**src/rtl/neuron_feeder.sv**
```systemverilog
// Sequences one neuron evaluation: streams value/weight pairs into an external MAC, drains its pipeline and captures the sum.
// Optional macro NEURON_RELU_EN clamps negative captured results to zero.
module neuron_feeder #(
  parameter int N_INPUTS = 16,
  parameter int AW       = 8
) (
  input  logic          clk,
  input  logic          reset,
  input  logic          start,
  output logic          busy,
  output logic [AW-1:0] val_addr,
  output logic [AW-1:0] wgt_addr,
  input  logic [15:0]   val_rdata,
  input  logic [15:0]   wgt_rdata,
  output logic [15:0]   mac_value,
  output logic [15:0]   mac_weight,
  output logic          mac_clr_n,
  input  logic [15:0]   mac_out,
  output logic [15:0]   result,
  output logic          result_valid,
  input  logic          result_ready,
  output logic [2:0]    dbg_state
);

  localparam int CW = $clog2(N_INPUTS + 1);
  localparam logic [CW-1:0] LAST_FEED  = CW'(N_INPUTS - 1);
  localparam logic [CW-1:0] LAST_DRAIN = CW'(1);

  typedef enum logic [2:0] {
    IDLE  = 3'd0,
    CLEAR = 3'd1,
    FEED  = 3'd2,
    DRAIN = 3'd3,
    DONE  = 3'd4
  } state_t;

  // Result handshake: result is offered while result_valid is high and stays
  // unchanged until the cycle where result_valid && result_ready transfers it.

  state_t        state, state_next;
  logic [CW-1:0] count, count_next;
  logic [CW:0]   count_inc;
  logic          capture;
  logic [15:0]   result_d;
  logic          clr_n_q;

  always_ff @(posedge clk or posedge reset) begin
    if (reset) begin
      state   <= IDLE;
      count   <= '0;
      result  <= '0;
      clr_n_q <= 1'b0;
    end else begin
      state   <= state_next;
      count   <= count_next;
      clr_n_q <= (state_next != CLEAR);
      if (capture) result <= result_d;
    end
  end

  always_comb begin
    state_next = state;
    count_next = count;
    capture    = 1'b0;
    case (state)
      IDLE: begin
        if (start) state_next = CLEAR;
      end
      CLEAR: begin
        count_next = '0;
        state_next = FEED;
      end
      FEED: begin
        if (count == LAST_FEED) begin
          count_next = '0;
          state_next = DRAIN;
        end else begin
          count_next = count + 1'b1;
        end
      end
      DRAIN: begin
        // Two drain cycles cover the MAC product and sum register stages.
        if (count == LAST_DRAIN) begin
          count_next = '0;
          capture    = 1'b1;
          state_next = DONE;
        end else begin
          count_next = count + 1'b1;
        end
      end
      DONE: begin
        if (result_ready) state_next = IDLE;
      end
      default: begin
        state_next = IDLE;
        count_next = '0;
      end
    endcase
  end

`ifdef NEURON_RELU_EN
  assign result_d = mac_out[15] ? 16'h0000 : mac_out;
`else
  assign result_d = mac_out;
`endif

  // Memories read one cycle behind the address, so FEED cycle k already points at k+1.
  assign count_inc = {1'b0, count} + {{CW{1'b0}}, 1'b1};

  always_comb begin
    val_addr   = '0;
    wgt_addr   = '0;
    mac_value  = '0;
    mac_weight = '0;
    if (state == FEED) begin
      val_addr   = AW'(count_inc);
      wgt_addr   = AW'(count_inc);
      mac_value  = val_rdata;
      mac_weight = wgt_rdata;
    end
  end

  assign busy         = (state != IDLE);
  assign mac_clr_n    = clr_n_q;
  assign result_valid = (state == DONE);
  assign dbg_state    = state;

endmodule
```
**config.mk**
```make
export PLATFORM = ihp-sg13g2
export DESIGN_NAME = neuron_feeder
export DESIGN_NICKNAME = d
export VERILOG_FILES = /design/src/rtl/neuron_feeder.sv
export SDC_FILE = /design/constraint.sdc
export NUM_CORES = 1
export LEC_CHECK = 0
export ABC_CLOCK_PERIOD_IN_PS = 1200
export BUFFER_PORTS_ARGS = -buffer_cell sg13g2_buf_2
export CORE_ASPECT_RATIO = 1.2
export CORE_UTILIZATION = 41
export CTS_CLUSTER_DIAMETER = 200
export DETAILED_ROUTE_END_ITERATION = 10
export PLACE_DENSITY = 0.93
export SYNTH_ARGS = -nofsm -noshare
export SYNTH_HDL_FRONTEND = slang
export SYNTH_SLANG_ARGS = --single-unit
```
**constraint.sdc**
```tcl
create_clock -name clk -period 1.2 [get_ports clk]
set_input_delay 0.06 -clock clk [delete_from_list [all_inputs] [get_ports clk]]
set_output_delay 0.06 -clock clk [all_outputs]
set_load 0.05 [all_outputs]
```
; ---- After elaboration in Yosys (flattened, before gate mapping)
; Index checks and enable logic that the tools add are counted.
[word_totals]
regBits = 25
in_bits = 52
output_inout_bits = 70
wordCells = 29
[op_classes]
addsub = 2
n_eq_ne = 7
mux = 13
n_reduce_logical = 3
[op_table]
columns = cell, count
row1 = $mux W16, 2
row2 = $pmux W3 S5, 1
row3 = $pmux W5 S3, 1
row4 = $mux W3, 4
row5 = $mux W5, 2
row6 = $add A5 B1 Y6 const B, 1
row7 = $eq A3 B2 Y1 const B, 2
row8 = $mux W6, 1
row9 = $add A5 B1 Y5 const B, 1
row10 = $eq A5 B1 Y1 const B, 1
row11 = $eq A5 B4 Y1 const B, 1
row12 = $eq A3 B1 Y1 const B, 1
row13 = $eq A3 B3 Y1 const B, 1
row14 = $logic_not A3 Y1, 1
row15 = $ne A3 B1 Y1 const B, 1
row16 = $reduce_bool A3 Y1, 1
row17 = $mux W1, 2
row18 = $reduce_or A2 Y1, 1

; ---- Logic depth before layout (Yosys ltp)
; Gate-level depths: netlist (run 1).
[depth]
depth_word = 4
mapped_depth = 6
depth_no_buf = 4

; ---- Worst setup path after synthesis (run 1)
; OpenSTA, ideal clock, no wires.
[synth_path]
path_type = reg2out
start = register state[1] (netlist: dbg_state[1])
end = output port wgt_addr[5]
arrival_time_ps = 1568
t_required_ps = 1140
slack_ps = -428
path_stages_with_launch = 5
path_buffers = 1
cell_sequence = dfrbpq_1 nor2b_2 nand2b_1 nor3_1 buf_1
[synth_via]
elab_chain_len = 2
[synth_lines]
columns = item, line
row1 = start: declaration, 40  ; state_t state, state_next;
row2 = start signal: assignment, 54  ; state <= state_next;
row3 = $eq A3 B2 Y1, 115  ; if (state == FEED) begin
row4 = $mux W6, -
row5 = end: declaration, 12  ; output logic [AW-1:0] wgt_addr,
; Every way passes these cells.

; ---- Worst setup path after layout (run 1)
[layout_path]
start = register state[2] (netlist: dbg_state[2])
end = output port mac_value[15]
[layout_via]
elab_chain_len = 2
[layout_lines]
columns = item, line
row1 = $eq A3 B2 Y1, 115
row2 = $mux W16, 115
row3 = end: declaration, 15  ; output logic [15:0] mac_value,
; Every way passes these cells.

==> results.md, run 1 <==
- Die width: 106 µm
- TritonCTS clock tree: built
- Post-Route WL: about 7600 µm
- # Taps: 0
- Fillcell total: 299
- GR Util All Layers: 7.82%
- Max-slew headroom: 91.5%
- Max FO, Critical Path: 7
- Total die area: roughly 0.013 mm²
- Worst hold path type: input pin to register
- Status: completed
- DP Area: 0.00356 mm²
- Max clock buf depth: 2
- H-tree levels: 2
- Number of global-route vias before repair: roughly 1400
- Initial Utilization: 42.2%
- Detailed-route via count: 1396
- Wire length per cell: 26.6 µm
- Share of post-route cells with drive strength above 1: ~50%
- Max Slew Vio Count: 0
- Std-Cell Rows: 22
- DRC: 0
- CP Data Required Time: 1.14 ns
- Area grow syn2layout: 58.1%
- Syn Area/Cell: between 15 and 20 µm²
- Seq/Total Area, Yosys: 49.9%
- Initial antenna violation count: 0
- Core Footprint: 0.00583 mm²
- ANT nets after route: 0
- Pre-CTS setup slack: 0.124 ns
- Slew @ Worst Pin: ~0.21 ns
- Final std cell area, no fill: 0.00388 mm²
- Min Tclk post-route: 1.13 ns
- Setup CP Type: register to primary output
- Max-fanout violation count: 0
- Worst-path clk slew: 0.05 ns
- Final Setup Violations: 0
- Die height: 120 µm
- Final net count: 337
- Power per standard cell area: between 1500 and 2000 mW/mm²
- Final Hold Slack: 0.0385 ns
- Critical Path End Type: primary output
- DR vias/cell: 4.88
- Routability cong.: 0.544
- Io pins: 122
- N_diodes: 0
- MaxCap Viol Count: 0
- First-pass GRT wire length: a little over 10000 µm
- Mapped Cells: roughly 140
- TNS Setup: 0 ns
- Fin worst setup slack: slightly below 0.07 ns
- Fin crit share: 94.4%
- Clock sink count: 25
- Aggregate global routing overflow: 0
- Critical path launch point type: register
- CTS buffer count: 5
- FF+latch count, synth: 25
- Clock latency on the worst-skew pair: ~0.19 ns
- Arrival time worst endpoint: 1.07 ns
- Max rail drop VDD: 9490 µV
- Worst clock skew: just under 0.005 ns
- Synth warn: 1
- Final count of hold timing violations: 0
- Hpwl dp: 6190 µm
- Synth cell types: 26
- RSZ-0062 raised after global routing: yes
- First drt pass iteration count: 4
- Number of buffers added on ports: around 120
- DRT iter0 DRCs: around 70
- Leak Pwr: about 150 nW
- Mapped cell area: 0.00246 mm²
- CTS root buf: buf_4
- Fmax: ~900 MHz
- Largest net degree at the start of global routing: 9
-- per-layer routing --
metal	global-route usage (%)	wire length, µm	vias to the layer above
Metal5	0	7	-
Metal4	0	58	2
Metal3	12.6	3740	19
Metal2	19.5	3800	620
Metal1	-	-	755
-- through the flow --
stage	std cells	power, W	utilization, %
floorplan	146	0.00434	-
global placement	266	0.00527	61.1
detailed placement	266	0.00534	61.1
CTS	279	0.00573	63.6
global route	286	0.00621	66.7
finish	286	0.00594	66.7
-- sequential cells by signal, indices dropped and copies added, names as in the netlist --
signal,cells
result,16
mac_clr_n,1
count,5
dbg_state,3
-- power breakdown --
| part | switching (W) | total [W] | internal (W) |
|---|---|---|---|
| Sequential | 0.000177 | 0.00182 | 0.00165 |
| Clock | 0.000181 | 0.000342 | 0.000162 |
| Combinational | 0.00248 | 0.00377 | 0.00130 |
| Total | 0.00283 | 0.00594 | 0.00311 |
-- path summary, 6_finish.rpt --
| check | from | slack [ns] | end | depth (start not counted) |
|---|---|---|---|---|
| worst max-delay path | dbg_state[2] | 0.07 | mac_value[15] | 6 |
| worst min-delay path | start | 0.04 | mac_clr_n | 2 |
| worst max register to register | dbg_state[0] | 0.14 | result[13] | 5 |
| worst min register to register | result[9] | 0.32 | result[9] | 1 |
| max in group asynchronous | reset | 0.76 | result[9] | 3 |
| min in group asynchronous | reset | 0.16 | result[8] | 2 |
-- kinds of logic after synthesis --
logic type      after synthesis  synth area share, %
simple gates                 65                 23.8
flops                        25                 49.9
buf+inv                      18                 6.28
mux                          16                 11.8
compound gates               14                 5.61
xor+xnor                      4                 2.36
other cells                   1                0.295
-- final cells by class --
type	instances	area [µm²]	share of cell area (%)
repair buffers	147	1410	36.3
flip-flops and latches	25	1230	31.7
multi-input cells	99	1110	28.5
clock buffers	5	72.6	1.87
tie cells	4	29.0	0.747
clock inverters	3	16.3	0.420
inverters	3	16.3	0.420
-- layout by cell type (no fill, tap or decap), drive strengths merged, types with 3 or more instances in the layout --
cell | netlist | layout
a21o | 3 | 3
a21oi | 3 | 3
and2 | 34 | 34
buf | 15 | 151
dfrbpq | 25 | 25
inv | 3 | 6
mux2 | 16 | 16
nand2 | 5 | 5
nand2b | 4 | 4
nor2 | 10 | 10
nor2b | 4 | 4
o21ai | 8 | 8
tielo | 1 | 4
xnor2 | 3 | 3
-- synthesized netlist by cell type --
master     n  area (µm²)
nor2_2     1        10.9
buf_1     10        72.6
buf_4      1        14.5
a21o_1     3        38.1
nor3_1     2        18.1
dfrbpq_1  25        1220
xor2_1     1        14.5
xnor2_1    3        43.5
a21oi_1    3        27.2
mux2_1    16         290
nand3_1    2        18.1
tielo      1        7.26
or3_1      1        12.7
or2_1      1        9.07
inv_1      3        16.3
nand3b_1   1        12.7
nor2b_1    2        18.1
nor2b_2    2        25.4
nor2_1     9        65.3
nand2_1    5        36.3
nand2b_1   4        36.3
and2_1    34         308
buf_8      1        23.6
and3_1     1        12.7
buf_2      3        27.2
o21ai_1    8        72.6
-- repair_timing --
action                     in CTS  in global routing
gates resized for setup         5                 27
setup buffers                   4                  7
hold endpoints to repair        1                  0
hold buffers                    1                  0
setup endpoints to repair      21                 37
pin swaps                       1                  1
-- worst max-delay path: stages, from the launching register on --
cell and delay, ns:
dfrbpq_2 0.22, nand2b_2 0.13, nor2_2 0.06, buf_2 0.11, buf_4 0.12, and2_1 0.11
buf_4 0.13
Note: power is estimated with default switching activity, not from simulation.
==> run 2, diff against run 1 <==
Settings changed: ABC_CLOCK_PERIOD_IN_PS 1200 to 1150.
Clock period 1.2 ns to 1.15 ns, I/O delays scaled along.
==> results.md, run 2 (synthesized netlist as in run 1, its figures left out) <==
- Share of post-route cells with drive strength above 1: 52.6% (+1.9 points)
- Max FFs per register: 16 (unchanged)
- Metal3 wire len: 3270 µm (-13%)
- Die height: 120 µm (unchanged)
- Aggregate global routing overflow: 0 (unchanged)
- Top reg by flops: result
- Detailed-route via count: 1431 (+2.5%)
- Max rail drop VDD: 8830 µV (-6.9%)
- Status: completed
- Metal2 WL: 3900 µm (+2.8%)
- GR Util All Layers: 7.05% (-0.77 points)
- ANT nets after route: 0 (unchanged)
- Max-fanout violation count: 0 (unchanged)
- Arrival time worst endpoint: 1.07 ns (about the same)
- Worst hold path type: input pin to register
- Worst path top cell family by delay: simple AND/OR/NAND/NOR gates
- Critical path launch point type: register
- DRC: 0 (unchanged)
- H-tree levels: 2 (unchanged)
- Fin crit share: 98.2%
- Number of buffers added on ports: 117 (unchanged)
- TNS Setup: 0 ns (unchanged)
- Fmax: ~890 MHz
- RSZ-0062 raised after global routing: yes
- Worst-path clk slew: 0.04 ns (about the same)
- Area grow syn2layout: 65.4%
- Area occupied by multi-input gates: 0.00111 mm² (+0.16%)
- DR vias/cell: 4.95 (+1.4%)
- Total die area: 0.0127 mm² (unchanged)
- Slowest stage delay, CP: 0.21 ns (about the same)
- Commonest non-fill, non-tap cell in the layout: buf_2
- Crit path max-delay cell type: dfrbpq_2
- Register area: 0.00123 mm² (unchanged)
- CTS root buf: buf_4
- Max FO, Critical Path: 5 (-2)
- MaxCap Viol Count: 0 (unchanged)
- Fin worst setup slack: 0.0209 ns (-0.0464 ns)
- CP Data Required Time: 1.09 ns (-0.05 ns)
- Slew @ Worst Pin: 0.234 ns (+0.0216 ns)
- Initial antenna violation count: 0 (unchanged)
- Pre-CTS setup slack: 0.115 ns (-0.00956 ns)
- CP Buf/Inv Count: 2 (-1)
- Io pins: 122 (unchanged)
- Max Slew Vio Count: 0 (unchanged)
- Initial Utilization: 42.2% (unchanged)
- Core Util, Final: 69.7% (+3.1 points)
- Std-Cell Rows: 22 (unchanged)
- Core Footprint: 0.00583 mm² (unchanged)
- Setup CP Type: register to primary output
- Power per standard cell area: 1580 mW/mm² (+3.5%)
- Worst clock skew: 0.00345 ns (-0.00137 ns)
- CTS buffer count: 5 (unchanged)
- Final net count: 340 (+0.89%)
- Hpwl dp: 5830 µm (-5.8%)
- First-pass GRT wire length: 9540 µm (-7.5%)
- Clock latency on the worst-skew pair: 0.19 ns (about the same)
- Number of global-route vias before repair: 1369 (-3.1%)
- Leak Pwr: 149 nW (-2.6%)
- Max-slew headroom: 90.7% (-0.86 points)
- N_diodes: 0 (unchanged)
- Final Setup Violations: 0 (unchanged)
- Critical Path End Type: primary output
- Total power draw: 0.00643 W (+8.3%)
- # Taps: 0 (unchanged)
- Die width: 106 µm (unchanged)
- WL Metal4: 103 µm (+78%)
- Routability cong.: 0.553 (+1.7%)
- Crit-path cells: and2_2 > buf_1 > nand2_1 > xor2_1 > nor2_2 > buf_2
- Most frequent cells in the layout: 105 x buf_2, 33 x and2_1, 21 x dfrbpq_1
- Clock sink count: 25 (unchanged)
- Fillcell total: 273 (-8.7%)
- Max clock buf depth: 2 (unchanged)
- Wire length per cell: 25.2 µm (-5.3%)
- DRT iter0 DRCs: 34 (-50%)
- Final count of hold timing violations: 0 (unchanged)
- Post-Route WL: 7280 µm (-4.4%)
- Min Tclk post-route: 1.13 ns
- First drt pass iteration count: 4 (unchanged)
- TritonCTS clock tree: built
- Largest net degree at the start of global routing: 9 (unchanged)
-- run 2: layer usage --
layer   vias to the layer above  GRT usage [%]  share of wire, %
Metal1                      762              -                 -
Metal2                      649           17.1                54
Metal3                       20           11.7                45
Metal4                        0              0               1.4
Metal5                        -              0                 0
-- run 2: cell type report --
| class | instances | share of cell area [%] |
|---|---|---|
| clock buffers | 5 | 1.79 |
| clock inverters | 3 | 0.402 |
| inverters | 3 | 0.402 |
| multi-input cells | 99 | 27.3 |
| flip-flops and latches | 25 | 30.3 |
| tie cells | 4 | 0.714 |
| repair buffers | 150 | 39.1 |
-- run 2: report_power, final --
group | internal (W) | switching, W
Combinational | 0.00160 | 0.00263
Sequential | 0.00172 | 0.000141
Clock | 0.000168 | 0.000177
-- run 2: path summary, 6_finish.rpt --
path / end / cells past startpoint / startpoint / slack [ns]
min reg2reg: result[9] / 1 / result[9] / 0.32
max reg2reg: result[5] / 5 / count[1] / 0.10
max in group asynchronous: mac_clr_n / 3 / reset / 0.66
min: mac_clr_n / 2 / start / 0.05
min in group asynchronous: result[12] / 2 / reset / 0.21
max: val_addr[3] / 6 / count[0] / 0.02
-- run 2: what timing repair did --
action	CTS	global route
hold buffers	1	0
pin swaps	2	7
setup buffers	2	9
resized for setup	8	35
endpoints found under the hold margin	1	0
setup endpoints to repair	33	35
-- run 2: metrics by stage --
stage	cell area, µm²	hold slack, ns	instances
floorplan	2590	0.139	146
global placement	3620	0.206	269
detailed placement	3620	0.205	269
CTS	3780	0.0478	280
global route	4060	0.0369	289
finish	4060	0.0526	289
-- run 2: worst reg2reg max path, stage by stage (launching register included) --
cell and delay [ns]:
dfrbpq_2 0.20, buf_1 0.09, nor2b_1 0.11, nand3_1 0.25, buf_8 0.16, mux2_1 0.13
==> run 3, diff against run 2 <==
Settings changed: ABC_AREA from default to 1, ABC_CLOCK_PERIOD_IN_PS 1150 to 1200, CAP_MARGIN from default to 20, CORE_UTILIZATION 41 to 42.
Clock period 1.15 ns to 1.2 ns, I/O delays scaled along.
==> results.md, run 3 <==
- Status: completed
- Max rail drop VDD: 9280 µV (+5.1%)
- MaxCap Viol Count: 0 (unchanged)
- Die width: 107 µm (+0.91%)
- Fmax: 857 MHz
- DRC: 0 (unchanged)
- TritonCTS clock tree: built
- Crit Reg-Reg Startpoint: dbg_state[2]
- Leak Pwr: 154 nW (+3.0%)
- Post-synthesis mux area share: 0% (-12 points)
- Crit path to: mac_weight[11]
- First drt pass iteration count: 4 (unchanged)
- # Taps: 0 (unchanged)
- CTS buffer count: 5 (unchanged)
- FF+latch count, synth: 25 (unchanged)
- R2R cell count: 7 (+2)
- Fillcell total: 259 (-5.1%)
- Synth warn: 1 (unchanged)
- Die height: 121 µm (+0.96%)
- Total die area: 0.0129 mm² (+1.9%)
- Post-Route WL: 7890 µm (+8.4%)
- Metal3 wire len: 4150 µm (+27%)
- Share of post-route cells with drive strength above 1: 52.7% (+0.12 points)
- Routability cong.: 0.627 (+13%)
- Core Footprint: 0.00591 mm² (+1.4%)
- Clock latency on the worst-skew pair: 0.19 ns (about the same)
- Mapped cell area: 0.00259 mm² (+5.2%)
- Area grow syn2layout: 62.1%
- Simple-Gate Fraction of Synth Area: 29.7% (+5.9 points)
- Reg2reg end: result[1]
- Io pins: 122 (unchanged)
- Max-fanout violation count: 0 (unchanged)
- Clock sink count: 25 (unchanged)
- H-tree levels: 2 (unchanged)
- Setup slack, reg-to-reg: 0.12 ns (+0.02 ns)
- Worst clock skew: 0.00448 ns (+0.00103 ns)
- Top reg by flops: result
- ANT nets after route: 0 (unchanged)
- Top area cells in the synthesized netlist: dfrbpq_1 47%, nor2b_1 11%, nand2_1 9.0%
- Worst hold path type: input pin to register
- Final Hold Slack: 0.0382 ns (-0.0144 ns)
- Min Tclk post-route: 1.17 ns
- Max-slew headroom: 90.7% (about the same)
- Post-synthesis compound-gate area fraction: 7.37% (+1.8 points)
- Initial antenna violation count: 0 (unchanged)
- Fin crit share: 97.3%
- Area share of the largest cell type after synthesis: 47.4% (-2.5 points)
- Final count of hold timing violations: 0 (unchanged)
- First-pass GRT wire length: 10600 µm (+11%)
- Slew @ Worst Pin: 0.233 ns (-0.00120 ns)
- Std-Cell Rows: 22 (unchanged)
- Aggregate global routing overflow: 0 (unchanged)
- Sequential power share: 31.4% (+2.5 points)
- Wire length per cell: 25.2 µm (about the same)
- Initial Utilization: 43.8% (+1.6 points)
- Max clock buf depth: 2 (unchanged)
- Arrival time worst endpoint: 1.11 ns (+0.04 ns)
- Critical Path End Type: primary output
- Commonest non-fill, non-tap cell in the layout: buf_2
- Pint: 0.00308 W (-12%)
- Setup CP Type: register to primary output
- Power per standard cell area: 1380 mW/mm² (-13%)
- Syn Area/Cell: 14.1 µm² (-18%)
- DRT iter0 DRCs: 83 (+140%)
- Most frequent cells in the layout: 89 x buf_2, 32 x nand2_1, 27 x inv_1
- Detailed-route via count: 1523 (+6.4%)
- Hpwl dp: 6140 µm (+5.2%)
- Crit path launch: dbg_state[2]
- CP Data Required Time: 1.14 ns (+0.05 ns)
- Sw Share: 46.7% (+0.99 points)
- N_diodes: 0 (unchanged)
- Clk pwr share: 5.8% (+0.4 points)
- Largest family of logic cells by synthesized area: simple AND/OR/NAND/NOR gates
- Most instantiated cells after synthesis: 32 x nand2_1, 32 x nor2b_1, 25 x dfrbpq_1
- DR vias/cell: 4.87 (-1.7%)
- Mapped Cells: 183 (+28%)
- RSZ-0062 raised after global routing: yes
- Final net count: 364 (+7.1%)
- CTS root buf: buf_4
- Net Switching: 0.00270 W (-8.2%)
- Largest net degree at the start of global routing: 9 (unchanged)
- Core Util, Final: 70.9% (+1.2 points)
- Critical path launch point type: register
- Combinational fraction of design power: 62.8% (-2.9 points)
- XOR/XNOR share of the synthesized area: 0.561% (-1.8 points)
- Max FFs per register: 16 (unchanged)
- Worst-path clk slew: 0.05 ns (about the same)
- Metal2 WL: 3580 µm (-8.3%)
- Max Slew Vio Count: 0 (unchanged)
- Max FO, Critical Path: 6 (+1)
- Main flop type after synthesis: dfrbpq_1
- Seq/Total Area, Yosys: 47.4% (-2.5 points)
- Synth area leader: dfrbpq_1
- Synth cell types: 20 (-23%)
- Final Setup Violations: 0 (unchanged)
- Number of global-route vias before repair: 1581 (+15%)
- WL Metal4: 147 µm (+43%)
- GR Util All Layers: 7.74% (+0.69 points)
- Number of buffers added on ports: 117 (unchanged)
## run 3: changes by cell type after synthesis, sizes merged, moves of 2 or more
cell,delta
a21o,-3
and2,-34
buf,+4
inv,+22
mux2,-16
nand2,+28
nand2b,-2
nand3,+5
nor2b,+28
nor3,+3
o21ai,+11
xnor2,-2
## run 3: power groups by stage
stage,registers [W],logic (W),clock network (W)
floorplan,0.00227,0.00177,0
global placement,0.00179,0.00295,0
detailed placement,0.00181,0.00300,0
CTS,0.00181,0.00326,0.000342
global route,0.00184,0.00381,0.000375
finish,0.00181,0.00363,0.000336
## run 3: final cells by class
type	count	area, µm²	share of cell area (%)
multi-input cells	113	1080	25.8
tie cells	4	29.0	0.693
clock buffers	5	72.6	1.73
flip-flops and latches	25	1230	29.4
repair buffers	138	1620	38.6
inverters	25	142	3.38
clock inverters	3	16.3	0.390
## run 3: worst min path at each step
stage / start / endpoint / slack, ns / cells past startpoint
after floorplan: start / mac_clr_n / 0.16 / 1
after global placement: mac_out[11] / result[11] / 0.24 / 3
after detailed placement: mac_out[11] / result[11] / 0.24 / 3
after CTS: mac_out[11] / result[11] / 0.03 / 3
after global routing: mac_out[6] / result[6] / 0.03 / 3
final: mac_out[11] / result[11] / 0.04 / 3
## run 3: layer usage
metal   up-vias  track usage, %  share of wire (%)
Metal5        -               0               0.11
Metal4        2               0                1.9
Metal3       23            14.5                 53
Metal2      675            16.6                 45
Metal1      823               -                  -
## run 3: kinds of logic after synthesis
family | Yosys count
simple gates | 91
xor+xnor | 1
buf+inv | 44
flops | 25
compound gates | 21
other cells | 1
## run 3: timing repair
action / CTS / global route
pin swaps: 0 / 1
setup buffers: 1 / 4
hold buffers: 0 / 0
endpoints found under the setup margin: 31 / 37
gates resized for setup: 41 / 45
## run 3: stage by stage
stage | setup WS, ns | power (W) | area, µm² | std cells | setup TNS, ns
floorplan | 0.0169 | 0.00404 | 2670 | 186 | 0
global placement | 0.193 | 0.00475 | 3590 | 301 | 0
detailed placement | 0.148 | 0.00481 | 3590 | 301 | 0
CTS | -0.00451 | 0.00541 | 3900 | 309 | -0.0109
global route | -0.0556 | 0.00603 | 4190 | 313 | -0.233
finish | 0.0325 | 0.00578 | 4190 | 313 | 0
## run 3: critical path: stages, from the launching register on
cell      delay [ns]
dfrbpq_2        0.21
inv_4           0.04
nand2_2         0.07
nor2_2          0.08
inv_1           0.05
buf_2           0.10
buf_4           0.11
nor2b_1         0.09
buf_4           0.15
